File: src/rtl/mmc_pkg.sv
// Types and helpers shared by the MMC arm control blocks (sorter, gate scheduler).
package mmc_pkg;

  localparam int N_SM_DEF = 12;

  typedef enum logic [1:0] {ST_INIT, ST_IDLE, ST_BLANK, ST_DWELL} state_e;

  function automatic int unsigned popcount(input logic [63:0] v);
    int unsigned c;
    c = 0;
    for (int i = 0; i < 64; i++) c += 32'(v[i]);
    return c;
  endfunction

endpackage

File: src/rtl/mmc_interval_timer.sv
// Loadable down-counter; done_o is high on the last cycle of the loaded interval.
module mmc_interval_timer #(
  parameter int             W       = 8,
  parameter logic [W-1:0]   RST_VAL = '0
) (
  input  logic         clk,
  input  logic         rst_n,
  input  logic         load_i,
  input  logic [W-1:0] val_i,
  output logic         done_o
);

  logic [W-1:0] cnt_q;

  always_ff @(posedge clk or negedge rst_n) begin
    if (!rst_n)              cnt_q <= RST_VAL;
    else if (load_i)         cnt_q <= val_i;
    else if (cnt_q != '0)    cnt_q <= cnt_q - 1'b1;
  end

  assign done_o = (cnt_q == W'(1));

endmodule

File: src/rtl/mmc_gate_scheduler.sv
// Applies sorter insertion masks to half-bridge gates with per-submodule dead-time and dwell.
module mmc_gate_scheduler
  import mmc_pkg::*;
#(
  parameter int N_SM      = N_SM_DEF,
  parameter int DEAD_CYC  = 20,
  parameter int DWELL_CYC = 100,
  parameter int CNT_W     = 16,
  localparam int NW       = $clog2(N_SM + 1)
) (
  input  logic             clk,
  input  logic             rst_n,
  input  logic             mask_valid,
  input  logic [N_SM-1:0]  mask,
  input  logic [NW-1:0]    n_req,
  output logic             mask_ready,
  output logic [N_SM-1:0]  gate_up,
  output logic [N_SM-1:0]  gate_lo,
  output logic [N_SM-1:0]  inserted,
  output logic             busy,
  output logic [CNT_W-1:0] sw_events,
  output logic             pop_err
);

  localparam int TMAX = (DEAD_CYC > DWELL_CYC) ? DEAD_CYC : DWELL_CYC;
  localparam int TW   = (TMAX < 1) ? 1 : $clog2(TMAX + 1);

  state_e            state_q;
  logic [N_SM-1:0]   gate_up_q, gate_lo_q, ins_q, pend_q;
  logic [CNT_W-1:0]  sw_q;
  logic              err_q, rdy_q, busy_q, init_lo_q;

  logic              accept, tmr_done, tmr_load;
  logic [TW-1:0]     tmr_val;
  logic [N_SM-1:0]   chg;
  logic [NW-1:0]     chg_n, mask_n;
  logic [CNT_W:0]    sw_sum;

  assign accept = mask_valid & rdy_q;
  assign chg    = mask ^ ins_q;
  assign chg_n  = NW'(popcount(64'(chg)));
  assign mask_n = NW'(popcount(64'(mask)));
  assign sw_sum = {1'b0, sw_q} + (CNT_W + 1)'(chg_n);

  // One timer serves INIT and BLANK (dead-time) and DWELL; reset preloads the INIT interval.
  always_comb begin
    tmr_load = 1'b0;
    tmr_val  = TW'(DEAD_CYC);
    if (state_q == ST_IDLE && accept && chg != '0) begin
      tmr_load = 1'b1;
    end else if (state_q == ST_BLANK && tmr_done) begin
      tmr_load = 1'b1;
      tmr_val  = TW'(DWELL_CYC);
    end
  end

  mmc_interval_timer #(.W(TW), .RST_VAL(TW'(DEAD_CYC))) u_tmr (
    .clk    (clk),
    .rst_n  (rst_n),
    .load_i (tmr_load),
    .val_i  (tmr_val),
    .done_o (tmr_done)
  );

  always_ff @(posedge clk or negedge rst_n) begin
    if (!rst_n) begin
      state_q   <= ST_INIT;
      gate_up_q <= '0;
      gate_lo_q <= '0;
      ins_q     <= '0;
      pend_q    <= '0;
      sw_q      <= '0;
      err_q     <= 1'b0;
      rdy_q     <= 1'b0;
      busy_q    <= 1'b1;
      init_lo_q <= 1'b0;
    end else begin
      case (state_q)
        ST_INIT: begin
          // Bypass all submodules once the off interval ends, enter IDLE a cycle later.
          if (init_lo_q) begin
            state_q <= ST_IDLE;
            rdy_q   <= 1'b1;
            busy_q  <= 1'b0;
          end else if (tmr_done) begin
            gate_lo_q <= '1;
            init_lo_q <= 1'b1;
          end
        end
        ST_IDLE: begin
          if (accept) begin
            pend_q <= mask;
            if (mask_n != n_req) err_q <= 1'b1;
            if (chg != '0) begin
              gate_up_q <= gate_up_q & ~chg;
              gate_lo_q <= gate_lo_q & ~chg;
              sw_q      <= sw_sum[CNT_W] ? '1 : sw_sum[CNT_W-1:0];
              state_q   <= ST_BLANK;
              rdy_q     <= 1'b0;
              busy_q    <= 1'b1;
            end
          end
        end
        ST_BLANK: begin
          if (tmr_done) begin
            gate_up_q <= pend_q;
            gate_lo_q <= ~pend_q;
            ins_q     <= pend_q;
            if (DWELL_CYC == 0) begin
              state_q <= ST_IDLE;
              rdy_q   <= 1'b1;
              busy_q  <= 1'b0;
            end else begin
              state_q <= ST_DWELL;
            end
          end
        end
        ST_DWELL: begin
          if (tmr_done) begin
            state_q <= ST_IDLE;
            rdy_q   <= 1'b1;
            busy_q  <= 1'b0;
          end
        end
        default: state_q <= ST_INIT;
      endcase
    end
  end

  assign mask_ready = rdy_q;
  assign busy       = busy_q;
  assign gate_up    = gate_up_q;
  assign gate_lo    = gate_lo_q;
  assign inserted   = ins_q;
  assign sw_events  = sw_q;
  assign pop_err    = err_q;

endmodule

File: config.mk
export PLATFORM = ihp-sg13g2
export DESIGN_NAME = mmc_gate_scheduler
export DESIGN_NICKNAME = d
export VERILOG_FILES = /design/src/rtl/mmc_pkg.sv /design/src/rtl/mmc_interval_timer.sv /design/src/rtl/mmc_gate_scheduler.sv
export SDC_FILE = /design/constraint.sdc
export NUM_CORES = 1
export LEC_CHECK = 0
export BUFFER_PORTS_ARGS = -buffer_cell sg13g2_buf_2
export CAP_MARGIN = 20
export CORE_ASPECT_RATIO = 0.6
export CORE_UTILIZATION = 40
export CTS_BUF_LIST = sg13g2_buf_2 sg13g2_buf_4 sg13g2_buf_8
export CTS_CLUSTER_DIAMETER = 120
export DETAILED_ROUTE_END_ITERATION = 12
export GPL_TIMING_DRIVEN = 0
export PLACE_DENSITY = 0.67
export REMOVE_ABC_BUFFERS = 1
export SLEW_MARGIN = 0
export SYNTH_ARGS = -nofsm -noshare
export SYNTH_HDL_FRONTEND = slang
export SYNTH_SLANG_ARGS = --single-unit
File: constraint.sdc
create_clock -name clk -period 3.8 [get_ports clk]
set_clock_uncertainty 0.15 [all_clocks]
set_input_delay 0.57 -clock clk [delete_from_list [all_inputs] [get_ports clk]]
set_output_delay 0.57 -clock clk [all_outputs]
set_load 0.01 [all_outputs]
## Yosys cells after proc, flatten, opt, wreduce, memory -nomap -nowiden

Index checks and enable logic that the tools add are counted.

- Input port bits: 19
- Register bits: 77
- Word-level logic and storage cells: 106

- Multiplexer cells: 35
- Bitwise gates (word level): 6
- Equality and inequality tests: 12
- Reductions and logical operators: 18
- $add $sub $neg: 24

Operator list:

| cell | count |
|---|---|
| two-way mux 12 bit | 8 |
| adder 4 x 1 -> 4 bit | 16 |
| one-hot mux 12 bit (3 select lines) | 1 |
| two-way mux 7 bit | 4 |
| AND 12 bit | 2 |
| NOT 12 bit | 2 |
| one-hot mux 12 bit (2 select lines) | 1 |
| adder 16 x 4 -> 17 bit | 1 |
| two-way mux 16 bit | 1 |
| two-way mux 1 bit | 12 |
| != test 2 bit (second input constant) | 6 |
| nonzero test 12 bit | 1 |
| bitwise XOR 12 bit | 1 |
| two-way mux 2 bit | 5 |
| AND reduction 5 bit | 2 |
| adder 3 x 1 -> 4 bit | 2 |
| one-hot mux 2 bit (4 select lines) | 1 |
| equality test 7 x 1 -> 1 bit (second input constant) | 1 |
| nonzero test 7 bit | 1 |
| subtractor 7 x 1 -> 7 bit (second input constant) | 1 |
| adder 2 x 1 -> 3 bit | 2 |
| one-hot mux 1 bit (3 select lines) | 2 |
| AND reduction 3 bit | 2 |
| AND reduction 6 bit | 1 |
| other kinds (12) | 19 |

## Logic depth before layout (Yosys ltp)

Gate-level depths: netlist of the first run.

- Word-level depth: 14
- Depth in mapped cells: 16
- Gate-level depth less buffers: 11

## Hierarchy

Synthesis of the first run repeated with hierarchy kept, for this count alone.

- Cells, all modules: 667
- Area, all modules: 9,576.9 µm²

Modules (own cells, without submodules):

| module | area each (µm²) | times used | sequential area each (µm²) | cells each |
|---|---|---|---|---|
| mmc_gate_scheduler | 8,874.8 | 1 | 3,429.2 | 624 |
| mmc_interval_timer | 702.1 | 1 | 342.9 | 43 |

## Least setup slack after synthesis of the first run

OpenSTA, ideal clock, no wires.

- Path kind: input -> register
- From: input port mask[11]
- To: register sw_q[1] (netlist: sw_events[1])
- Arrival time: 2,513 ps
- Setup slack: 1,010 ps
- Path buffers: 3
- Setup time: 127 ps
- Required time: 3,523 ps
- Stages on the path: 14
- Cell sequence: buf_16 > xor2_1 > xnor2_1 > xor2_1 > nor3_1 > or4_1 > o21ai_1 > a21oi_2 > a221oi_1 > a221oi_1 > buf_4 > or4_2 > buf_8 > o21ai_1

- Word-level cells in the longest chain between the ends: 4

RTL lines:

| element | RTL line | source |
|---|---|---|
| from (decl) | mmc_gate_scheduler.sv:14 | `input logic [N_SM-1:0] mask,` |
| bitwise XOR 12 bit (*) | mmc_gate_scheduler.sv:40 | `assign chg = mask ^ ins_q;` |
| adder 4 x 1 -> 4 bit | mmc_pkg.sv:11 | `for (int i = 0; i < 64; i++) c += 32'(v[i]);` |
| adder 16 x 4 -> 17 bit | mmc_gate_scheduler.sv:43 | `assign sw_sum = {1'b0, sw_q} + (CNT_W + 1)'(chg_n);` |
| two-way mux 16 bit | mmc_gate_scheduler.sv:97 | `sw_q <= sw_sum[CNT_W] ? '1 : sw_sum[CNT_W-1:0];` |
| to (signal assigned) | mmc_gate_scheduler.sv:97 |  |
| to (decl) | mmc_gate_scheduler.sv:30 | `logic [CNT_W-1:0] sw_q;` |

Mark *: on every way between the ends. The rest lies on a longest branch, timed or not.
A chain may end at the register's enable or synchronous reset.

## Final worst setup path of the first run

- From: input port mask[0]
- To: register sw_q[2] (netlist: sw_events[2])

- Word-level cells in the longest chain between the ends: 14

RTL lines:

| element | RTL line |
|---|---|
| bitwise XOR 12 bit (*) | mmc_gate_scheduler.sv:40 |
| adder 1 x 1 -> 2 bit | mmc_pkg.sv:11 |
| adder 2 x 1 -> 3 bit | mmc_pkg.sv:11 |
| adder 3 x 1 -> 4 bit | mmc_pkg.sv:11 |
| adder 4 x 1 -> 4 bit (8 in a row) | mmc_pkg.sv:11 |
| adder 16 x 4 -> 17 bit | mmc_gate_scheduler.sv:43 |
| two-way mux 16 bit | mmc_gate_scheduler.sv:97 |

Marked as above.

==> metrics.md, run 1 <==
| Metric | Value |
|---|---|
| Status | `finished, violations left` |
| Violated checks | `fanout limit` |
| Initial Util | `about two fifths` |
| Register area share after synthesis | `40.8%` |
| Crit path launch type | `input pin` |
| Via density | `about 6.6` |
| # DRC | `0` |
| Synth area leaders | `dfrbpq_1, o21ai_1, xnor2_1, nand2_1, a21oi_1` |
| Hold WS | `between 100 and 150 ps` |
| Pint | `about 1.5 mW` |
| Layout Nets | `between 700 and 800` |
| DRT antenna net count | `0` |
| ANT cells | `0` |
| Die height | `roughly 150 um` |
| Most frequent cell after synthesis | `o21ai_1` |
| Seq pwr share | `56.1%` |
| Synth-to-Final Area Change | `9.98%` |
| Worst reg-to-reg path cell count | `14` |
| Die area | `35,300 um^2` |
| Top_reg_cell synth | `dfrbpq_1` |
| Mapped Cells | `approximately 630` |
| List of most frequent post-synthesis cells | `o21ai_1, dfrbpq_1, nand2_1` |
| Fraction of layout cells with a size suffix above 1 | `13.5%` |
| Port bufs | `73` |
| Core area | `between 20,000 and 25,000 um^2` |
| Row count | `30` |
| GRT Overall Usage | `under 10%` |
| Crit-path max FO | `8` |
| HPWL Detailed | `approximately 17,000 um` |
| Switching power | `roughly 380 uW` |
| Grt ovf | `0` |
| Largest net degree at the start of global routing | `17` |
| Yosys warning total | `1` |
| CP endpoint kind | `register` |
| Slew margin rel. | `just over 80%` |
| Root Buffer Master | `buf_8` |
| LEAKAGE | `a little over 800 nW` |
| Initial drt markers | `~290` |
| Clock sink total | `77` |
| Max Cap Viol | `0` |
| Count of final hold-check violations | `0` |
| Peak VDD IR | `just under 5 mV` |
| Synth Register Bits | `77` |
| Switching Share | `around a fifth` |
| # resized after CTS | `0` |
| Clock transition at the registers of the reported paths | `about 30 ps` |
| Cts hold-fix bufs | `0` |
| Clock Tree Buf Depth | `2` |
| Dpl ws | `a little under 100 ps` |
| First-pass GRT wire length | `31,900 um` |
| Final setup vio count | `0` |
| Power share of the clock group | `approximately 30%` |
| Min Tclk post-route | `about 3600 ps` |
| Crit path arrival time | `around 3500 ps` |
| F_max | `roughly 0.28 GHz` |
| Share of power burned in combinational logic | `between 10 and 15%` |
| RSZ-0062 raised after global routing | `no` |
| Critical path class | `input pin to register` |
| Yosys top cell area share | `approximately 41%` |
| Post-CTS Setup Repair Bufs | `0` |
| Max-fanout violation count | `1` |
| Routed WL per cell | `about 28 um` |
| Worst Hold Class | `register to register` |
| Drt first pass iters | `4` |
| Vias in the first global route | `between 4,000 and 5,000` |
| Max-slew violation count | `0` |
| Die W | `~230 um` |
| Vias after detailed routing | `roughly 4,800` |
| WHS Path Cells | `2` |
| PwrDens | `~180 nW/um^2` |
| Synthesized area | `9240 um^2` |
| Slack of the critical path | `approximately 240 ps` |
| Cell accounting for the most synthesized area | `dfrbpq_1` |
| Total wire length | `20,500 um` |
| Netlist cell types | `35` |
| Synth Area per Inst | `between 10 and 15 um^2` |
| Top Ports | `74` |
| Initial antenna violation count | `0` |
| Worst Max-Slew Pin Slew | `between 400 and 500 ps` |
| H-tree depth | `4` |
| GPL Wtd Cong | `a little over 0.5` |
| CTS tree | `done` |
| Worst EP required | `3750 ps` |
| Worst-Skew Late Latency | `around 230 ps` |
| CTS Buf Count | `17` |
| Fin crit share | `93.8%` |
| # Taps | `0` |
[power groups by stage]
stage	Sequential (mW)	Clock [mW]	Combinational, mW
after floorplan	1.04	0	0.182
after global placement	1.04	0	0.236
after detailed placement	1.04	0	0.256
after CTS	1.03	0.556	0.257
after global routing	1.03	0.587	0.286
final	1.03	0.545	0.264
[stage by stage]
stage	power (mW)	cell area, um^2	utilization, %	TNS [ps]	std cells
global placement	1.28	9390	42.3	-6360	656
finish	1.84	10200	45.7	0	725
detailed placement	1.30	9740	43.9	0	705
floorplan	1.22	8720	-	0	583
CTS	1.85	10200	45.7	0	725
global route	1.90	10200	45.7	0	725
[placed cells by master, fill, tap and decap left out]
cell       n
nand3b_1   4
nand2b_1   4
nor4_2     1
inv_1     35
nand4_1    7
a221oi_1   7
nand2_1   74
a21o_1    25
a22oi_1   16
buf_2     73
or4_2      3
and4_1     1
dfrbpq_1  77
xor2_1    13
or2_1      6
or4_1      6
or3_1      3
nand2_2    1
nand3_1   38
xnor2_1   38
nor2_1    41
and2_1    14
or2_2      2
nor2b_1   10
buf_1     49
buf_8     17
and3_1     7
mux2_1    11
nor4_1     2
a21oi_2    1
o21ai_1   83
nor3_1    17
a21oi_1   39
[layout make-up]
class                   instances  area [um^2]
fillers                      1338        12000
multi-input cells             474         4780
flip-flops and latches         77         3770
repair buffers                122         1020
clock buffers                  17          401
inverters                      32          174
clock inverters                 3         16.3
[worst max-delay path: stages]
cell      delay [ps]
buf_2            130
xor2_1           330
a21oi_1          140
a221oi_1         380
xor2_1           330
nand3_1          240
nand3_1          120
nand3_1          130
a221oi_1         170
a221oi_1         100
buf_1            140
buf_1            160
or4_2            320
buf_1            170
o21ai_1           70
[registers in the layout (all words and copies together), names as in the netlist]
name         count
sw_events       16
gate_lo         12
gate_up         12
inserted        12
pend_q          12
u_tmr.cnt_q      7
state_q          2
busy             1
init_lo_q        1
mask_ready       1
pop_err          1
[cells by family (layout without fill, tap and decap cells)]
group / count (synthesis) / in the layout / share of synthesized area, %
AO/OA/AOI/OAI: 171 / 171 / 18.6
XOR/XNOR: 51 / 51 / 8.01
buffers and inverters: 78 / 174 / 7.44
flip-flops: 77 / 77 / 40.8
multiplexers: 11 / 11 / 2.16
AND/OR/NAND/NOR: 241 / 241 / 23.0
[path summary, 6_finish.rpt]
| path | from | endpoint | slack (ps) |
|---|---|---|---|
| max reg2reg | inserted[0] | sw_events[2] | 490 |
| min reg2reg | gate_up[4] | gate_up[4] | 150 |
| min | gate_up[4] | gate_up[4] | 150 |
| max | mask[0] | sw_events[2] | 240 |
| min in group asynchronous | rst_n | sw_events[5] | 730 |
| max in group asynchronous | rst_n | pend_q[1] | 2180 |
[per-layer routing]
layer   wire length, um  share of wire, %  global-route usage, %  vias to the layer above
Metal4              752               3.7                  0.224                        4
Metal3            10000                49                   13.5                      158
Metal2             9700                47                   17.5                     2217
Metal5               34              0.17                      0                        -
Metal1                -                 -                      -                     2417
(Power assumes the default switching activity.)
==> run 2: changes to the inputs <==
--- a/config.mk
+++ b/config.mk
@@ -9,7 +9,6 @@
 export CAP_MARGIN = 20
 export CORE_ASPECT_RATIO = 0.6
 export CORE_UTILIZATION = 40
-export CTS_BUF_LIST = sg13g2_buf_2 sg13g2_buf_4 sg13g2_buf_8
 export CTS_CLUSTER_DIAMETER = 120
 export DETAILED_ROUTE_END_ITERATION = 12
 export GPL_TIMING_DRIVEN = 0
==> run 2 against run 1 <==
The flow still finishes with violations (fanout limit). Non-clock buffer count stayed put. Combinational power hardly changed. Critical path depth stayed put. Total power is 19% higher. Flip-flop and latch count stayed put. Cell count stayed put. Sequential power hardly changed. Setup slack better by 89 ps. First-iteration DRC count is 9.1% lower. Routed wire length is 0.34% higher. Cell area is 3.4% higher. Register-to-register slack hardly changed. Highest routed layer unchanged.
==> metrics.md, run 2 (synthesis gave the netlist of run 1 again) <==
| Metric | Value |
|---|---|
| Fraction of layout cells with a size suffix above 1 | `13.5%` |
| Violated checks | `fanout limit` |
| # Taps | `0` |
| Non-Filler Instances | `725` |
| Worst-Skew Late Latency | `around 300 ps` |
| ANT cells | `0` |
| Worst Max-Slew Pin Slew | `approximately 430 ps` |
| Clock transition at the registers of the reported paths | `about 30 ps` |
| Total power | `roughly 2.2 mW` |
| WHS Path Cells | `2` |
| CTS Buf Count | `17` |
| HP Start | `gate_lo[11]` |
| Fin crit share | `between 90% and 100%` |
| Worst Hold Endpoint | `gate_lo[11]` |
| Routed WL per cell | `approximately 28 um` |
| GRT Overall Usage | `7.77%` |
| RR Endpoint | `sw_events[2]` |
| LEAKAGE | `around 800 nW` |
| Crit-path max FO | `8` |
| Sequential cell area | `~3800 um^2` |
| GPL Wtd Cong | `about 0.51` |
| Top Ports | `74` |
| DRT antenna net count | `0` |
| PwrDens | `approximately 210 nW/um^2` |
| Status | `finished, violations left` |
| CTS tree | `done` |
| Max stage delay on crit path | `~380 ps` |
| Clock sink total | `77` |
| Count of final hold-check violations | `0` |
| Peak VDD IR | `6.96 mV` |
| Worst Hold Class | `register to register` |
| Largest register FFs | `16` |
| Root Buffer Master | `buf_8` |
| CP endpoint kind | `register` |
| Worst reg-to-reg path cell count | `14` |
| Slew margin rel. | `82.9%` |
| Most common cell after layout, fill and taps aside | `o21ai_1` |
| H-tree depth | `4` |
| Worst EP required | `around 3800 ps` |
| F_max | `about 0.29 GHz` |
| HPWL Detailed | `16,500 um` |
| Clock Tree Buf Depth | `2` |
| Synth-to-Final Area Change | `13.7%` |
| Critical path class | `input pin to register` |
| Cts hold-fix bufs | `0` |
| Fin util | `between 40% and 50%` |
| Reg2Reg Launch Point | `inserted[0]` |
| First-pass GRT wire length | `between 30,000 and 40,000 um` |
| # DRC | `0` |
| Grt ovf | `0` |
| Crit path cell chain | `buf_2 -> xor2_1 -> a21oi_1 -> a221oi_1 -> xor2_1 -> nand3_1 -> nand3_1 -> nand3_1 -> a221oi_1 -> a221oi_1 -> buf_1 -> buf_1 -> or4_2 -> buf_1 -> o21ai_1` |
| RSZ-0062 raised after global routing | `no` |
| Final setup vio count | `0` |
| Initial Util | `between 40 and 50%` |
| CP top delay family | `compound AO/OA/AOI/OAI gates` |
| Buf+Inv Stages, Crit Path | `4` |
| Crit path arrival time | `around 3500 ps` |
| Crit path launch type | `input pin` |
| Max Cap Viol | `0` |
| Die area | `~35,000 um^2` |
| Vias after detailed routing | `slightly below 5,000` |
| Vias in the first global route | `about 4,800` |
| Drt first pass iters | `4` |
| Port bufs | `73` |
| Post-CTS Setup Repair Bufs | `0` |
| Layout Nets | `around 740` |
| Multi-input logic area | `around 4800 um^2` |
| Reg2Reg Setup Slack | `about 500 ps` |
| Post-Place Cells | `705` |
| Initial drt markers | `260` |
| Fill cells | `between 1,000 and 1,500` |
| # resized after CTS | `0` |
| Row count | `30` |
| Hold WS | `between 100 and 150 ps` |
| Largest net degree at the start of global routing | `17` |
| Max-slew violation count | `0` |
| Core area | `22,200 um^2` |
| Die height | `153 um` |
| Via density | `6.66` |
| Min Tclk post-route | `approximately 3500 ps` |
| Total wire length | `20,600 um` |
| Die W | `between 200 and 250 um` |
| Initial antenna violation count | `0` |
| Most frequent cells in the layout | `o21ai_1, dfrbpq_1, nand2_1, buf_2, buf_1` |
| Max-fanout violation count | `1` |
| Slowest CP cell | `a221oi_1` |
-- run 2: changes by cell type in the layout (fill, tap and decap cells not counted) --
cell	before	now
buf_16	0	16
buf_8	17	1
-- run 2: per-stage QoR --
stage	TNS [ps]	setup WS [ps]	instance area (um^2)
3_5_place_dp	0	96.8	9740
5_1_grt	0	121	10500
6_report	0	326	10500
4_1_cts	0	402	10500
2_1_floorplan	0	599	8720
3_3_place_gp	-6360	-328	9390
-- run 2: per-layer routing --
layer | up-vias | global-route usage [%] | routed length [um]
Metal1 | 2423 | - | -
Metal2 | 2249 | 17.8 | 9770
Metal3 | 150 | 13.5 | 10100
Metal4 | 4 | 0.187 | 650
Metal5 | - | 0 | 59
-- run 2: area by class of cell --
cell class | instances | share of cell area [%]
multi-input combinational | 474 | 45.5
sequential | 77 | 35.9
timing repair buffer | 122 | 9.69
clock buffer | 17 | 7.13
inverter | 32 | 1.66
clock inverter | 3 | 0.155
-- run 2: worst reg2reg max path, stage by stage, from the launching register on --
cell	delay (ps)
dfrbpq_1	230
xor2_1	320
a21oi_1	140
a221oi_1	380
xor2_1	320
nand3_1	240
nand3_1	120
nand3_1	130
a221oi_1	170
a221oi_1	100
buf_1	130
buf_1	160
or4_2	320
buf_1	170
o21ai_1	70
-- run 2: how the worst max path moves through the flow --
stage	slack (ps)	depth (start not counted)	start	to
global route	120	15	mask[0]	sw_events[2]
CTS	400	15	mask[0]	sw_events[5]
floorplan	600	11	mask[4]	sw_events[10]
finish	330	15	mask[0]	sw_events[2]
detailed placement	100	15	mask[0]	sw_events[2]
global placement	-330	7	mask_valid	sw_events[10]
-- run 2: power by group --
group          internal [mW]  switching (mW)
Combinational          0.102           0.160
Sequential              1.03               0
Clock                  0.632           0.272
==> run 3: changes to the inputs <==
--- a/config.mk
+++ b/config.mk
@@ -8,11 +8,11 @@
 export BUFFER_PORTS_ARGS = -buffer_cell sg13g2_buf_2
 export CAP_MARGIN = 20
 export CORE_ASPECT_RATIO = 0.6
+export CORE_MARGIN = 22
 export CORE_UTILIZATION = 40
 export CTS_CLUSTER_DIAMETER = 120
 export DETAILED_ROUTE_END_ITERATION = 12
 export GPL_TIMING_DRIVEN = 0
-export PLACE_DENSITY = 0.67
 export REMOVE_ABC_BUFFERS = 1
 export SLEW_MARGIN = 0
 export SYNTH_ARGS = -nofsm -noshare
==> run 3 against run 2 <==
Sequential power barely moved. Cell count did not move. Total power fell by 0.36%. Flip-flop and latch count did not move. Largest cell class unchanged. Sequential share of layout area did not move. First-iteration DRC count fell by 5.4%. The flow still finishes with violations (fanout limit). Die area rose by 10%. Critical path depth fell by 1. Clock power fell by 0.4%. Routed wire length rose by 2.2%.
==> metrics.md, run 3 (synthesis gave the netlist of run 1 again) <==
| Metric | Value |
|---|---|
| Max Cap Viol | `0` |
| Switching Share | `between 10% and 20%` |
| Share of power burned in combinational logic | `about an eighth` |
| DRT antenna net count | `0` |
| Post-CTS Setup Repair Bufs | `0` |
| Fraction of layout cells with a size suffix above 1 | `a little over an eighth` |
| Finished Cell Area | `10,500 um^2` |
| CP top delay family | `simple AND/OR/NAND/NOR gates` |
| Initial Util | `roughly two fifths` |
| Seq pwr share | `47.1%` |
| Worst Hold Class | `register to register` |
| PwrDens | `209 nW/um^2` |
| Status | `finished, violations left` |
| Via density | `about 6.5` |
| Max-fanout violation count | `1` |
| Port bufs | `between 70 and 80` |
| Die height | `approximately 160 um` |
| Buf+Inv Stages, Crit Path | `3` |
| RSZ-0062 raised after global routing | `no` |
| Cts hold-fix bufs | `0` |
| Worst EP required | `around 3800 ps` |
| Vias in the first global route | `4,804` |
| Pint | `about 1.8 mW` |
| HPWL Detailed | `16,900 um` |
| F_max | `0.296 GHz` |
| Grt ovf | `0` |
| # Taps | `0` |
| CTS tree | `done` |
| Clock sink total | `77` |
| Crit path cell chain | `buf_2 -> xor2_1 -> a21oi_1 -> a221oi_1 -> xor2_1 -> nand3_1 -> nand3_1 -> nand3_1 -> a221oi_1 -> a221oi_1 -> buf_1 -> or4_2 -> buf_1 -> nand3_1` |
| Power share of the clock group | `between 40 and 50%` |
| Hold WS | `140 ps` |
| Largest register FFs | `16` |
| Most frequent cells in the layout | `o21ai_1, dfrbpq_1, nand2_1, buf_2, buf_1` |
| Die area | `approximately 40,000 um^2` |
| Die W | `~240 um` |
| Fin util | `47.3%` |
| Max-slew violation count | `0` |
| Slew margin rel. | `around 83%` |
| H-tree depth | `4` |
| Root Buffer Master | `buf_8` |
| Routed WL per cell | `about 29 um` |
| GRT Overall Usage | `around 7.2%` |
| Initial drt markers | `246` |
| Count of final hold-check violations | `0` |
| Initial antenna violation count | `0` |
| Worst Max-Slew Pin Slew | `419 ps` |
| Worst-Skew Late Latency | `300 ps` |
| Slowest CP cell | `a221oi_1` |
| Vias after detailed routing | `around 4,700` |
| Row count | `30` |
| Clock transition at the registers of the reported paths | `around 30 ps` |
| Post-Place Cells | `between 700 and 800` |
| # resized after CTS | `0` |
| CTS Buf Count | `17` |
| LEAKAGE | `just under 800 nW` |
| Min Tclk post-route | `3380 ps` |
| GPL Wtd Cong | `~0.5` |
| Drt first pass iters | `4` |
| Max stage delay on crit path | `~370 ps` |
| Core area | `22,200 um^2` |
| Peak VDD IR | `3.54 mV` |
| Total wire length | `21,100 um` |
| Final setup vio count | `0` |
| Crit path launch type | `input pin` |
| # DRC | `0` |
| First-pass GRT wire length | `32,400 um` |
| Crit-path max FO | `8` |
| Critical path class | `input pin to register` |
| Switching power | `425 uW` |
| Placed inst area | `9740 um^2` |
| Largest net degree at the start of global routing | `17` |
| ANT cells | `0` |
| Crit path arrival time | `3400 ps` |
| Cell mode on critical path | `nand3_1` |
| CP endpoint kind | `register` |
| Reg2Reg Setup Slack | `a little under 600 ps` |
| Layout Nets | `about 740` |
| Non-Filler Instances | `slightly above 700` |
| Most common cell after layout, fill and taps aside | `o21ai_1` |
| Top Ports | `74` |
| Synth-to-Final Area Change | `13.7%` |
| Clock Tree Buf Depth | `2` |
| Violated checks | `fanout limit` |
| Fin crit share | `89.0%` |
-- run 3: power by group through the flow --
stage	sequential [mW]	clock, mW	combinational, mW
detailed placement	1.04	0	0.255
global route	1.03	0.946	0.282
CTS	1.03	0.912	0.256
global placement	1.04	0	0.237
floorplan	1.04	0	0.182
finish	1.03	0.901	0.259
-- run 3: stage by stage --
stage	power (mW)	TNS, ps	setup slack (ps)
global placement	1.28	-5930	-295
CTS	2.20	0	457
global route	2.26	0	221
floorplan	1.22	0	599
detailed placement	1.30	0	151
finish	2.19	0	419
-- run 3: path summary, 6_finish.rpt --
| check | start | end | depth (start not counted) |
|---|---|---|---|
| setup / recovery | mask[0] | sw_events[9] | 14 |
| hold / removal | gate_up[11] | gate_up[11] | 2 |
| setup reg to reg | inserted[0] | sw_events[9] | 13 |
| hold reg to reg | gate_up[11] | gate_up[11] | 2 |
| max in group asynchronous | rst_n | init_lo_q | 4 |
| min in group asynchronous | rst_n | pend_q[9] | 2 |
-- run 3: routing by layer --
metal | wire length (um) | global-route usage [%] | vias up
Metal3 | 10300 | 12.9 | 129
Metal5 | 28 | 0 | -
Metal2 | 10200 | 16.4 | 2193
Metal1 | - | - | 2416
Metal4 | 603 | 0 | 6
-- run 3: layout make-up --
class,instances,area [um^2]
timing repair buffer,122,1020
sequential,77,3770
inverter,32,174
fill,1322,11700
clock inverter,3,16.3
clock buffer,17,749
multi-input combinational,474,4780
-- run 3: tightest hold or removal path, delay by kind of cell (launching register included) --
family | cells | cell delay, ps
DFF | 1 | 180
AOI/OAI and AO/OA | 2 | 80
